--- src/rtl/decoder_3to8_strobe_pkg.sv ---
// Shared types and constants for the strobed 3-to-8 decoder.
// Holds the FSM state encoding, the default dwell length and the dwell counter width.
package decoder_3to8_strobe_pkg;

    typedef enum logic {
        IDLE = 1'b0,
        HOLD = 1'b1
    } state_t;

    localparam int DWELL_DEFAULT = 4;
    localparam int CNT_W         = 8;

endpackage

--- src/rtl/dec3to8_core.sv ---
// Pure combinational 3-to-8 one-hot mapping; bit N is high when code equals N.
module dec3to8_core (
    input  logic [2:0] code,
    output logic [7:0] onehot
);

    genvar gi;
    generate
        for (gi = 0; gi < 8; gi++) begin : g_bit
            assign onehot[gi] = (code == 3'(gi));
        end
    endgenerate

endmodule

--- src/rtl/decoder_3to8_strobe.sv ---
// Registered 3-to-8 decoder that holds each accepted one-hot code for DWELL cycles,
// with a ready/valid input handshake and a done pulse on the final dwell cycle.
module decoder_3to8_strobe
    import decoder_3to8_strobe_pkg::*;
#(
    parameter int DWELL = DWELL_DEFAULT
) (
    input  logic clk,
    input  logic rst_n,
    input  logic in_valid,
    input  logic a0,
    input  logic a1,
    input  logic a2,
    output logic in_ready,
    output logic y0,
    output logic y1,
    output logic y2,
    output logic y3,
    output logic y4,
    output logic y5,
    output logic y6,
    output logic y7,
    output logic out_valid,
    output logic done
);

    localparam logic [CNT_W-1:0] LAST_CNT = CNT_W'(DWELL - 1);

    state_t           state_reg, state_next;
    logic [CNT_W-1:0] cnt_reg, cnt_next;
    logic [7:0]       y_reg, y_next;
    logic             out_valid_reg, out_valid_next;
    logic             done_reg, done_next;

    logic [2:0]       code;
    logic [7:0]       onehot;
    logic             last_cycle;
    logic             accept;

    assign code = {a2, a1, a0};

    dec3to8_core u_core (
        .code   (code),
        .onehot (onehot)
    );

    // Ready depends only on state and counter so upstream may wait on it combinationally.
    assign last_cycle = (state_reg == HOLD) && (cnt_reg == LAST_CNT);
    assign in_ready   = (state_reg == IDLE) || last_cycle;
    assign accept     = in_valid && in_ready;

    always_comb begin
        state_next = state_reg;
        cnt_next   = cnt_reg;
        y_next     = y_reg;
        case (state_reg)
            IDLE: begin
                if (accept) begin
                    state_next = HOLD;
                    cnt_next   = '0;
                    y_next     = onehot;
                end
            end
            HOLD: begin
                if (last_cycle) begin
                    if (accept) begin
                        cnt_next = '0;
                        y_next   = onehot;
                    end else begin
                        state_next = IDLE;
                        cnt_next   = '0;
                        y_next     = '0;
                    end
                end else begin
                    cnt_next = cnt_reg + CNT_W'(1);
                end
            end
            default: begin
                state_next = IDLE;
                cnt_next   = '0;
                y_next     = '0;
            end
        endcase
        // done and out_valid are registered alongside y so all outputs change on the same edge.
        out_valid_next = (state_next == HOLD);
        done_next      = (state_next == HOLD) && (cnt_next == LAST_CNT);
    end

    always_ff @(posedge clk) begin
        if (!rst_n) begin
            state_reg     <= IDLE;
            cnt_reg       <= '0;
            y_reg         <= '0;
            out_valid_reg <= 1'b0;
            done_reg      <= 1'b0;
        end else begin
            state_reg     <= state_next;
            cnt_reg       <= cnt_next;
            y_reg         <= y_next;
            out_valid_reg <= out_valid_next;
            done_reg      <= done_next;
        end
    end

    assign y0        = y_reg[0];
    assign y1        = y_reg[1];
    assign y2        = y_reg[2];
    assign y3        = y_reg[3];
    assign y4        = y_reg[4];
    assign y5        = y_reg[5];
    assign y6        = y_reg[6];
    assign y7        = y_reg[7];
    assign out_valid = out_valid_reg;
    assign done      = done_reg;

endmodule

--- config.mk ---
export PLATFORM = asap7
export DESIGN_NAME = decoder_3to8_strobe
export DESIGN_NICKNAME = d
export VERILOG_FILES = /design/src/rtl/decoder_3to8_strobe_pkg.sv /design/src/rtl/dec3to8_core.sv /design/src/rtl/decoder_3to8_strobe.sv
export SDC_FILE = /design/constraint.sdc
export NUM_CORES = 1
export LEC_CHECK = 0
export BUFFER_PORTS_ARGS = -buffer_cell BUFx2_ASAP7_75t_R
export CELL_PAD_IN_SITES_DETAIL_PLACEMENT = 0
export CELL_PAD_IN_SITES_GLOBAL_PLACEMENT = 1
export CORE_AREA = 3 3 8.6 8.8
export CORNER = TC
export DETAILED_ROUTE_END_ITERATION = 10
export DIE_AREA = 0 0 11.6 11.8
export PLACE_DENSITY = 0.84
export SLEW_MARGIN = 40
export SYNTH_ARGS = -nofsm -noshare
export SYNTH_HDL_FRONTEND = slang
export SYNTH_SLANG_ARGS = --single-unit
--- constraint.sdc ---
# times in ps, capacitances in fF
create_clock -name clk -period 690 [get_ports clk]
set_input_delay 138 -clock clk [delete_from_list [all_inputs] [get_ports clk]]
set_output_delay 138 -clock clk [all_outputs]
set_load 10 [all_outputs]
# Word level (Yosys, flattened, before mapping)
# Cells that the tools add are included.
totals:
  reg_bits: 18
  latchBits: 0
  ramBits: 0
  rom_bits: 0
  inputBits: 6
  n_memories: 0
classes:
  n_addsub: 1
  mul: 0
  n_div: 0
  order_cmp: 0
  eq_ne: 11
  n_shift: 0
  mux: 10
  n_bitwise: 1
  reduce_logical: 6
op_table:
  columns: ["op", "count"]
  rows:
  - ["2-to-1 mux 8 bit", 5]
  - ["case mux 8 bit (2 select lines)", 2]
  - ["equality test 8 x 2 -> 1 bit (second input constant)", 2]
  - ["equality test 3 bit (second input constant)", 4]
  - ["adder 8 x 1 -> 8 bit (second input constant)", 1]
  - ["equality test 3 x 2 -> 1 bit (second input constant)", 2]
  - ["equality test 3 x 1 -> 1 bit (second input constant)", 1]
  - ["logical AND 1 bit", 3]
  - ["zero test 3 bit", 1]
  - ["2-to-1 mux 1 bit", 2]
  - ["inequality test 2 x 1 -> 1 bit (second input constant)", 1]
  - ["inequality test 2 bit (second input constant)", 1]
  - ["case mux 1 bit (2 select lines)", 1]
  - ["AND reduction 2 bit", 1]
  - ["logical OR 1 bit", 1]
  - ["inverter 1 bit", 1]

# Longest topological paths before layout
# Gate-level depths: netlist of the first run.
logic_depth:
  depth_word: 8
  mapped_depth: 7

# Modules after synthesis
# From an unflattened synthesis of the first run, not the netlist that was laid out.
hier_totals:
  hier_cells: 124
  hier_area_um2: 14.697
by_module_without_submodules:
  columns: ["module", "n_inst", "cells_each", "area_each_um2"]
  rows:
  - ["decoder_3to8_strobe", 1, 112, 13.676]
  - ["dec3to8_core", 1, 12, 1.021]

# Worst setup path after synthesis of the first run
# Ideal clock, no wire load.
synth_path:
  path_kind: "reg-to-output"
  startpoint: "reg cnt_reg[4]"
  endpoint: "out in_ready"
  t_arrival_ps: 207.8
  t_required_ps: 552.0
  slack_ps: 344.2
  stages_incl_launch_ff: 5
  cell_sequence: "DFFHQNx1 > AND4x1 > AND3x1 > OR2x2 > BUFx2"
synth_between:
  elab_chain_cells: 3
synth_lines:
  columns: ["item", "line", "rtl"]
  rows:
  - ["start, declared", "decoder_3to8_strobe.sv:30", "logic [CNT_W-1:0] cnt_reg, cnt_next;"]
  - ["start signal, assigned", "decoder_3to8_strobe.sv:98", "cnt_reg <= cnt_next;"]
  - ["equality test 8 x 2 -> 1 bit", "decoder_3to8_strobe.sv:48", "assign last_cycle = (state_reg == HOLD) && (cnt_reg == LAST_CNT);"]
  - ["logical AND 1 bit", "decoder_3to8_strobe.sv:48", null]
  - ["logical OR 1 bit", "decoder_3to8_strobe.sv:49", "assign in_ready = (state_reg == IDLE) || last_cycle;"]
  - ["end, declared", "decoder_3to8_strobe.sv:14", "output logic in_ready,"]
# Every way passes these cells.

# Worst setup path after layout of the first run
# Ends and elaborated chain as after synthesis.

==> metrics, run 1 <==
most common cell in the netlist=INVx1; Post-CTS Setup Bufs=0; total power=58.1 µW; Reg2Reg Depth=4; core footprint=30.0 µm²; sw power=approximately 17 µW; fin nets=roughly 130; Clk network pwr share=0.293; RSZ-0062 raised after global routing=false; DP Worst Slack=roughly 330 ps; internal power=slightly above 40 µW; Synth Instances=roughly 110; worst skew pair latency=~47 ps; min Tclk post-route=~420 ps; Synth Area per Inst=between 0.1 and 0.15 µm²; Req. time, crit path=between 500 and 600 ps; post-synthesis sequential area ratio=0.391; setup_tns=0 ps; total vias in the final route=slightly below 1k; Min Hold Slack=62.5 ps; # fillers=171; Final WS setup=roughly 270 ps; Synth area leaders=DFFHQNx1 39%, AO32x1 6.9%, INVx1 6.2%; area of the mapped netlist=about 13 µm²; hold buffers post-CTS=0; clock-pin slew on the worst setup and hold paths=33 ps; CTS Sinks=18; DRT iter0 DRCs=10; r2r setup slk=approximately 400 ps; xor and xnor area share after synthesis=0.0250; Root Buffer=BUFx2; Avg Vias per Cell=approximately 6.1; CP Max Fanout=6; final period utilization=0.603; wire length of the first global-routing pass=about 430 µm; routed len/inst=1.69 µm; final hold vios=0; gpl congestion=roughly 0.47; Post-DRT Antenna Nets=0; routed wire length=around 270 µm; MaxCap Viol Count=0; worst setup path end=in_ready; Synth Register Bits=18; diode count=0; vias in the first global route=897; Crit. Startpoint=cnt_reg[4]; commonest cells in the netlist=19 x INVx1, 18 x DFFHQNx1, 8 x AO32x1, 7 x AND3x1; power per cell area=around 3700 nW/µm²; Slew Limit Headroom=0.512; Starting Density=0.447; main combinational cell family by area after synthesis=compound AO/OA/AOI/OAI gates; async set or reset register ratio after synthesis=0; CTS H-tree lvls=1; critical path launch point type=flop; crit end category=primary output; Simple-Gate Fraction of Synth Area=0.233; worst-case clock buffer depth=2; GRT overflow=0; First-pass DRT Iterations=2; fmax=about 2.4 GHz; Adder-Cell Fraction of Synth Area=0; Warnings, synthesis=1; peak supply drop=around 1.8 mV; Top FF cell, synth=DFFHQNx1; sequential share of power=0.563; Final HPWL DP=approximately 220 µm; die width=roughly 12 µm; row cnt=20; fraction of layout cells with a size suffix above 1=0.333; Critical R2R Launch=out_valid; PortBufs=16; Setup Skew=4.60 ps; worst slew pin tran=around 160 ps; I/O pin count=17; Comb pwr share=0.143; Reg-to-Reg End=done; largest net degree at the start of global routing=18; die area=between 100 and 150 µm²; TritonCTS clock tree=done; die height=around 12 µm; DRC viols=0; all-layer global routing usage=0.0246; max-slew violations=0; cts bufs inserted=3; leading area contributor after synthesis=DFFHQNx1; Critical Path AT=approximately 280 ps; final core utilization=0.517; post-cts sizing count=0; Sw Ratio=0.286; compound-cell area share of the yosys netlist=0.242; synth unique cells=28; Syn Nets=111; Lkg Pwr=between 0.01 and 0.015 µW; setup violators final=0; Yosys top cell area share=0.391; Hold WC Path Type=flop to flop; status=complete, no violations; WS Path Type=flop to primary output; area delta synth->final=15.6%
routing by layer:
metal  GRT usage  up-vias  wire length (µm)
M7             0        -                 0
M6             0        0                 0
M5        0.0162        0                22
M4        0.0124       16                24
M3        0.0469       55               127
M2        0.0458      507                96
M1             -      390                 -
power groups by stage:
stage               combinational [µW]  clock (µW)  sequential, µW
floorplan                         8.15           0            33.0
global placement                  8.36           0            34.1
detailed placement                8.40           0            34.1
CTS                               8.42        17.3            32.7
global route                      8.72        18.4            32.8
finish                            8.32        17.0            32.7
final cells by class:
cell class              instances  area (µm²)  share of cell area
multi-input cells              62        6.72               0.433
flip-flops and latches         18        5.25               0.338
clock buffers                   4       0.335              0.0216
well taps                      40        1.17              0.0751
repair buffers                 16        1.17              0.0751
inverters                      20       0.889              0.0573
cell families (layout without fill, tap and decap cells):
| family | count (synthesis) | in the layout |
|---|---|---|
| buffers and inverters | 25 | 40 |
| flip-flops | 18 | 18 |
| AND/OR/NAND/NOR | 31 | 31 |
| XOR/XNOR | 2 | 2 |
| AO/OA/AOI/OAI | 29 | 29 |
cell usage in the layout, fill, tap and decap left out, types with 3 or more instances in the layout:
master	count
AND3x1	7
OA21x2	3
OAI21x1	3
AOI21x1	5
INVx1	19
BUFx2	19
AND2x2	6
OR4x2	3
AO21x1	6
DFFHQNx1	18
AO32x1	8
NAND2x1	4
through the flow:
step | cell area, µm² | instances
floorplan | 13.4 | 105
global placement | 15.2 | 156
detailed placement | 15.2 | 156
CTS | 15.5 | 160
global route | 15.5 | 160
finish | 15.5 | 160
worst min path at each step:
stage	depth (start not counted)	slack, ps	endpoint	start
final	2	63	y_reg[6]	y_reg[6]
after global routing	2	64	y_reg[2]	y_reg[2]
after CTS	2	63	y_reg[2]	y_reg[2]
after detailed placement	2	63	y_reg[2]	y_reg[2]
after global placement	2	63	y_reg[0]	y_reg[0]
after floorplan	2	68	cnt_reg[7]	cnt_reg[6]
worst max-delay path, stage by stage (launching register included):
cell      delay [ps]
DFFHQNx1          85
AND4x1            45
AND3x1            33
OR2x2             27
BUFx2             40
No activity file was read; power rests on OpenSTA's default activity.
==> run 2, diff against run 1 <==
ABC_AREA = 1   (was not set)
CORE_AREA = 3 3 9.3 9.5   (was 3 3 8.6 8.8)
DIE_AREA = 0 0 12.3 12.5   (was 0 0 11.6 11.8)
PLACE_DENSITY = 0.82   (was 0.84)
clock period = 405 ps   (was 690 ps; I/O delays follow)
==> run 2 against run 1 <==
Against the previous run: sequential power increased by 69%; critical path type unchanged; wire length increased by 13%; final cell count increased by 24%.
==> metrics, run 2 <==
Post-DRT Antenna Nets=0 (unchanged); PortBufs=16 (unchanged); Synth area leaders=DFFHQNx1 31%, AOI21x1 12%, NAND3x1 6.6%; Reg-to-Reg End=y_reg[2]; setup violators final=0 (unchanged); Yosys top cell area share=0.310 (-0.0805); Root Buffer=BUFx2; Comb pwr share=0.205 (+0.062); Synth Area per Inst=0.125 µm² (-2.0%); area delta synth->final=13.6%; largest net degree at the start of global routing=14 (-4); die area=154 µm² (+12%); routed len/inst=1.55 µm (-8.5%); internal power=72.5 µW (+75%); CTS Sinks=18 (unchanged); status=complete, no violations; all-layer global routing usage=0.0247 (+0.0000570); peak supply drop=1.56 mV (-15%); core footprint=38.9 µm² (+30%); hold buffers post-CTS=0 (unchanged); Top FF cell, synth=DFFHQNx1; Lkg Pwr=0.0164 µW (+24%); worst slew pin tran=88.0 ps (-68.1 ps); CTS H-tree lvls=1 (unchanged); async set or reset register ratio after synthesis=0 (unchanged); CP Max Fanout=12 (+6); r2r setup slk=137 ps (-271 ps); Syn Nets=141 (+27%); Crit. Startpoint=cnt_reg[0]; GRT overflow=0 (unchanged); area of the mapped netlist=16.9 µm² (+26%); final core utilization=0.494 (-0.0230); commonest non-fill, non-tap cell in the layout=BUFx2; DRC viols=0 (unchanged); sw power=33.4 µW (+100%); vias in the first global route=1,036 (+15%); Starting Density=0.435 (-0.0123); total vias in the final route=1,123 (+16%); Final HPWL DP=258 µm (+18%); fmax=about 2.9 GHz; Sw Ratio=0.315 (+0.0290); min Tclk post-route=roughly 350 ps; Warnings, synthesis=1 (unchanged); max-slew violations=0 (unchanged); Hold WC Path Type=primary input to flop; diode count=0 (unchanged); post-synthesis sequential area ratio=0.310 (-0.0805); First-pass DRT Iterations=2 (unchanged); final period utilization=0.861; worst-case clock buffer depth=2 (unchanged); worst setup path end=in_ready; die height=12.5 µm (+5.9%); Synth Instances=135 (+29%); cts bufs inserted=3 (unchanged); commonest cells in the netlist=18 x DFFHQNx1, 18 x INVx1, 17 x AOI21x1, 12 x NOR2x1, 11 x NAND2x1; Critical R2R Launch=cnt_reg[0]; crit end category=primary output; fin nets=159 (+25%); TritonCTS clock tree=done; Setup Skew=3.53 ps (-1.07 ps); die width=12.3 µm (+6.0%); Slew Limit Headroom=0.725 (+0.213); Avg Vias per Cell=5.67 (-6.3%); MaxCap Viol Count=0 (unchanged); final hold vios=0 (unchanged); Req. time, crit path=324 ps (-228 ps); fraction of layout cells with a size suffix above 1=0.309 (-0.0241); Clk network pwr share=0.273 (-0.020); Critical Path AT=268 ps (-10 ps); leading area contributor after synthesis=DFFHQNx1; I/O pin count=17 (unchanged); Post-CTS Setup Bufs=0 (unchanged); most frequent cells in the layout=19 x BUFx2, 18 x INVx1, 18 x DFFHQNx1; clock-pin slew on the worst setup and hold paths=32 ps (-2 ps); WS Path Type=flop to primary output; power per cell area=5510 nW/µm² (+47%); critical path launch point type=flop; DRT iter0 DRCs=5 (-5); Synth Register Bits=18 (unchanged); synth unique cells=25 (-11%); routed wire length=307 µm (+13%); RSZ-0062 raised after global routing=false; worst skew pair latency=46 ps (about the same); gpl congestion=0.455 (-2.9%); post-cts sizing count=0 (unchanged); row cnt=23 (+15%); setup_tns=0 ps (unchanged); Reg2Reg Depth=7 (+3); wire length of the first global-routing pass=486 µm (+13%); sequential share of power=0.523 (-0.040)
[run 2: how the worst min path moves through the flow]
stage | start | slack, ps | to | cells after the start
after detailed placement | y_reg[0] | 67 | y_reg[0] | 2
after global routing | rst_n | 53 | out_valid | 2
after CTS | rst_n | 54 | out_valid | 2
after floorplan | y_reg[2] | 65 | y_reg[2] | 2
after global placement | y_reg[0] | 66 | y_reg[0] | 2
final | rst_n | 54 | out_valid | 2
[run 2: layer usage]
metal / global-route usage / routed length [µm] / up-vias / part of all wire
M7: 0 / 0 / - / 0
M6: 0 / 0 / 0 / 0
M5: 0.00996 / 15 / 0 / 0.049
M4: 0.0101 / 21 / 17 / 0.068
M3: 0.0514 / 151 / 46 / 0.49
M2: 0.0479 / 118 / 594 / 0.38
M1: - / - / 466 / -
[run 2: layout make-up]
class                           count  area [µm²]
Clock buffer                        4       0.335
Fill cell                         238        19.7
Inverter                           22        1.20
Multi-Input combinational cell     90        9.75
Sequential cell                    18        5.25
Tap cell                           46        1.34
Timing Repair Buffer               18        1.34
[run 2: kinds of logic (layout without fill, tap and decap cells)]
| kind of cell | Yosys count | count (layout) | synth area share |
|---|---|---|---|
| xor gates and xnor gates | 1 | 1 | 0.00948 |
| DFF | 18 | 18 | 0.310 |
| buffers and inverters | 27 | 44 | 0.113 |
| AOI/OAI and AO/OA | 38 | 38 | 0.242 |
| and+or+nand+nor | 51 | 51 | 0.325 |
[run 2: power groups by stage]
stage	combinational [µW]	clock, µW	sequential, µW
CTS	21.9	29.3	55.3
global route	22.6	31.1	55.3
global placement	21.6	0	57.6
floorplan	20.3	0	57.1
detailed placement	21.8	0	57.6
finish	21.7	28.9	55.3
[run 2: through the flow]
stage	std cells	total power (µW)	worst slack, ps	hold WS, ps	cell area, µm²
6_report	198	106	56.1	53.9	19.2
5_1_grt	198	109	44.2	52.6	19.2
4_1_cts	198	106	56.1	53.6	19.2
3_5_place_dp	194	79.4	112	66.7	18.9
3_3_place_gp	194	79.2	117	66.2	18.9
2_1_floorplan	135	77.3	160	64.5	16.9
[run 2: critical path: stages, from the launching register on]
cell and delay (ps):
DFFHQNx1 76, NOR2x2 28, NAND2x1 14, OAI21x1 45, BUFx2 54
==> run 3, diff against run 2 <==
--- a/config.mk
+++ b/config.mk
@@ -10,8 +10,8 @@
 export CELL_PAD_IN_SITES_DETAIL_PLACEMENT = 0
 export CELL_PAD_IN_SITES_GLOBAL_PLACEMENT = 1
-export CORE_AREA = 3 3 9.3 9.5
+export CORE_AREA = 1.5 1.5 7.8 8
 export CORNER = TC
 export DETAILED_ROUTE_END_ITERATION = 10
-export DIE_AREA = 0 0 12.3 12.5
+export DIE_AREA = 0 0 9.3 9.5
 export PLACE_DENSITY = 0.82
 export SLEW_MARGIN = 40
==> constraint.sdc (replaced) <==
# times in ps, capacitances in fF
create_clock -name clk -period 405 [get_ports clk]
set_input_delay 20.25 -clock clk [delete_from_list [all_inputs] [get_ports clk]]
set_output_delay 20.25 -clock clk [all_outputs]
set_load 10 [all_outputs]
==> run 3 against run 2 <==
Against the previous run: largest cell class unchanged; total power down 0.39%; fmax up 17%; cell area down 0.53%; sequential share of layout area up 0.15 points; combinational power down 5%; clock skew down 0.31 ps; global-route usage up 1.6 points; worst setup slack better by 49 ps; hold slack worse by 44 ps; first-iteration DRC count rose to 6.2 times the previous value; wire length down 12%; largest power group unchanged; count of clock-buffer cells in the layout unchanged; critical endpoint unchanged.
==> metrics, run 3 (same netlist as run 2, synthesis figures left out) <==
status=complete, no violations; # fillers=217 (-8.8%); diode count=0 (unchanged); MaxCap Viol Count=0 (unchanged); GRT overflow=0 (unchanged); Post-CTS Setup Bufs=0 (unchanged); DRC viols=0 (unchanged); power per cell area=5510 nW/µm² (+0.14%); First-pass DRT Iterations=2 (unchanged); setup_tns=0 ps (unchanged); Worst Hold End=out_valid; area of the multi-input gates=9.75 µm² (unchanged); min Tclk post-route=299 ps (-49.4 ps); r2r setup slk=117 ps (-21 ps); Critical R2R Launch=out_valid; Crit. Startpoint=out_valid; most frequent cells in the layout=20 x BUFx2, 18 x INVx1, 18 x DFFHQNx1; all-layer global routing usage=0.0405 (+0.0159); Avg Vias per Cell=5.61 (-1.0%); die area=88.4 µm² (-43%); WS Path Type=flop to primary output; max-slew violations=0 (unchanged); fmax=3.34 GHz (+17%); PortBufs=16 (unchanged); hold path cells=2 (unchanged); Final HPWL DP=227 µm (-12%); placed cell areas=18.7 µm² (-0.93%); TritonCTS clock tree=done; critical path launch point type=flop; vias in the first global route=1,084 (+4.6%); row cnt=23 (unchanged); wire length of the first global-routing pass=467 µm (-3.9%); commonest non-fill, non-tap cell in the layout=BUFx2; Hold WC Path Type=primary input to flop; clock-pin slew on the worst setup and hold paths=32 ps (about the same); worst skew pair latency=45 ps (about the same); CP Max Fanout=12 (unchanged); CTS Sinks=18 (unchanged); fraction of layout cells with a size suffix above 1=0.305 (-0.00457); die width=9.30 µm (-24%); RSZ-0062 raised after global routing=false; Setup Skew=3.22 ps (-0.306 ps); Critical Path AT=279 ps (+11 ps); DRT iter0 DRCs=31 (+26); fin nets=158 (-0.63%); largest net degree at the start of global routing=14 (unchanged); Reg2Reg Depth=9 (+2); Req. time, crit path=385 ps (+61 ps); routed wire length=269 µm (-12%); crit end category=primary output; I/O pin count=17 (unchanged); routed len/inst=1.37 µm (-12%); final hold vios=0 (unchanged); core footprint=38.9 µm² (unchanged); area delta synth->final=13.0%; Final Cell Area=19.1 µm² (-0.53%); peak supply drop=1.73 mV (+10%); gpl congestion=0.478 (+5.0%); Slew Limit Headroom=0.511 (-0.214); Reg-to-Reg End=done; HP Start=in_valid; Lkg Pwr=0.0162 µW (-0.91%); cts bufs inserted=3 (unchanged); final period utilization=0.739 (-0.122); worst-case clock buffer depth=2 (unchanged); FF+latch area=5.25 µm² (unchanged); CTS H-tree lvls=1 (unchanged); total vias in the final route=1,106 (-1.5%); worst slew pin tran=157 ps (+68.6 ps); Starting Density=0.435 (unchanged); die height=9.50 µm (-24%); Root Buffer=BUFx2; Post-DRT Antenna Nets=0 (unchanged); setup violators final=0 (unchanged)
run 3: report_power, final:
group / internal (µW) / switching (µW) / leakage [µW]
Combinational: 6.53 / 14.1 / 0.0119
Clock: 12.2 / 16.6 / 0.000341
Sequential: 53.7 / 2.26 / 0.00397
run 3: worst max-delay path by stage:
stage                    end  cells past startpoint  slack (ps)
floorplan           y_reg[7]                      7         162
detailed placement      done                      9         113
global placement        done                      9         120
global route        in_ready                      3          95
finish              in_ready                      3         106
CTS                 in_ready                      3         104
run 3: critical path, stage by stage, from the launching register on:
cell      delay [ps]
DFFHQNx1         115
INVx13            25
OAI21x1           39
BUFx2             51
run 3: layout make-up:
type	instances	share of cell area
multi-input combinational	90	0.510
inverter	22	0.0625
tap	46	0.0702
clock buffer	4	0.0175
timing repair buffer	17	0.0648
sequential	18	0.275
run 3: metrics by stage:
stage,power (µW),utilization,worst slack (ps),instances,hold slack [ps]
after floorplan,77.3,-,162,135,23.3
after global placement,78.9,0.481,120,192,48.1
after detailed placement,79.0,0.481,113,192,48.6
after CTS,107,0.491,104,197,8.39
after global routing,109,0.491,94.9,197,7.25
final,105,0.491,106,197,9.46
run 3: repair_timing:
action                                  CTS  global route
hold endpoints to repair                  4             0
gates resized for setup                   0             0
hold buffers                              1             0
endpoints found under the setup margin    0             0
run 3: metal layers:
layer | vias up | GRT usage | routed length [µm]
M5 | 0 | 0.0130 | 11
M1 | 464 | - | -
M2 | 582 | 0.0864 | 108
M6 | 0 | 0 | 0
M3 | 45 | 0.0824 | 130
M4 | 15 | 0.0141 | 18
M7 | - | 0 | 0
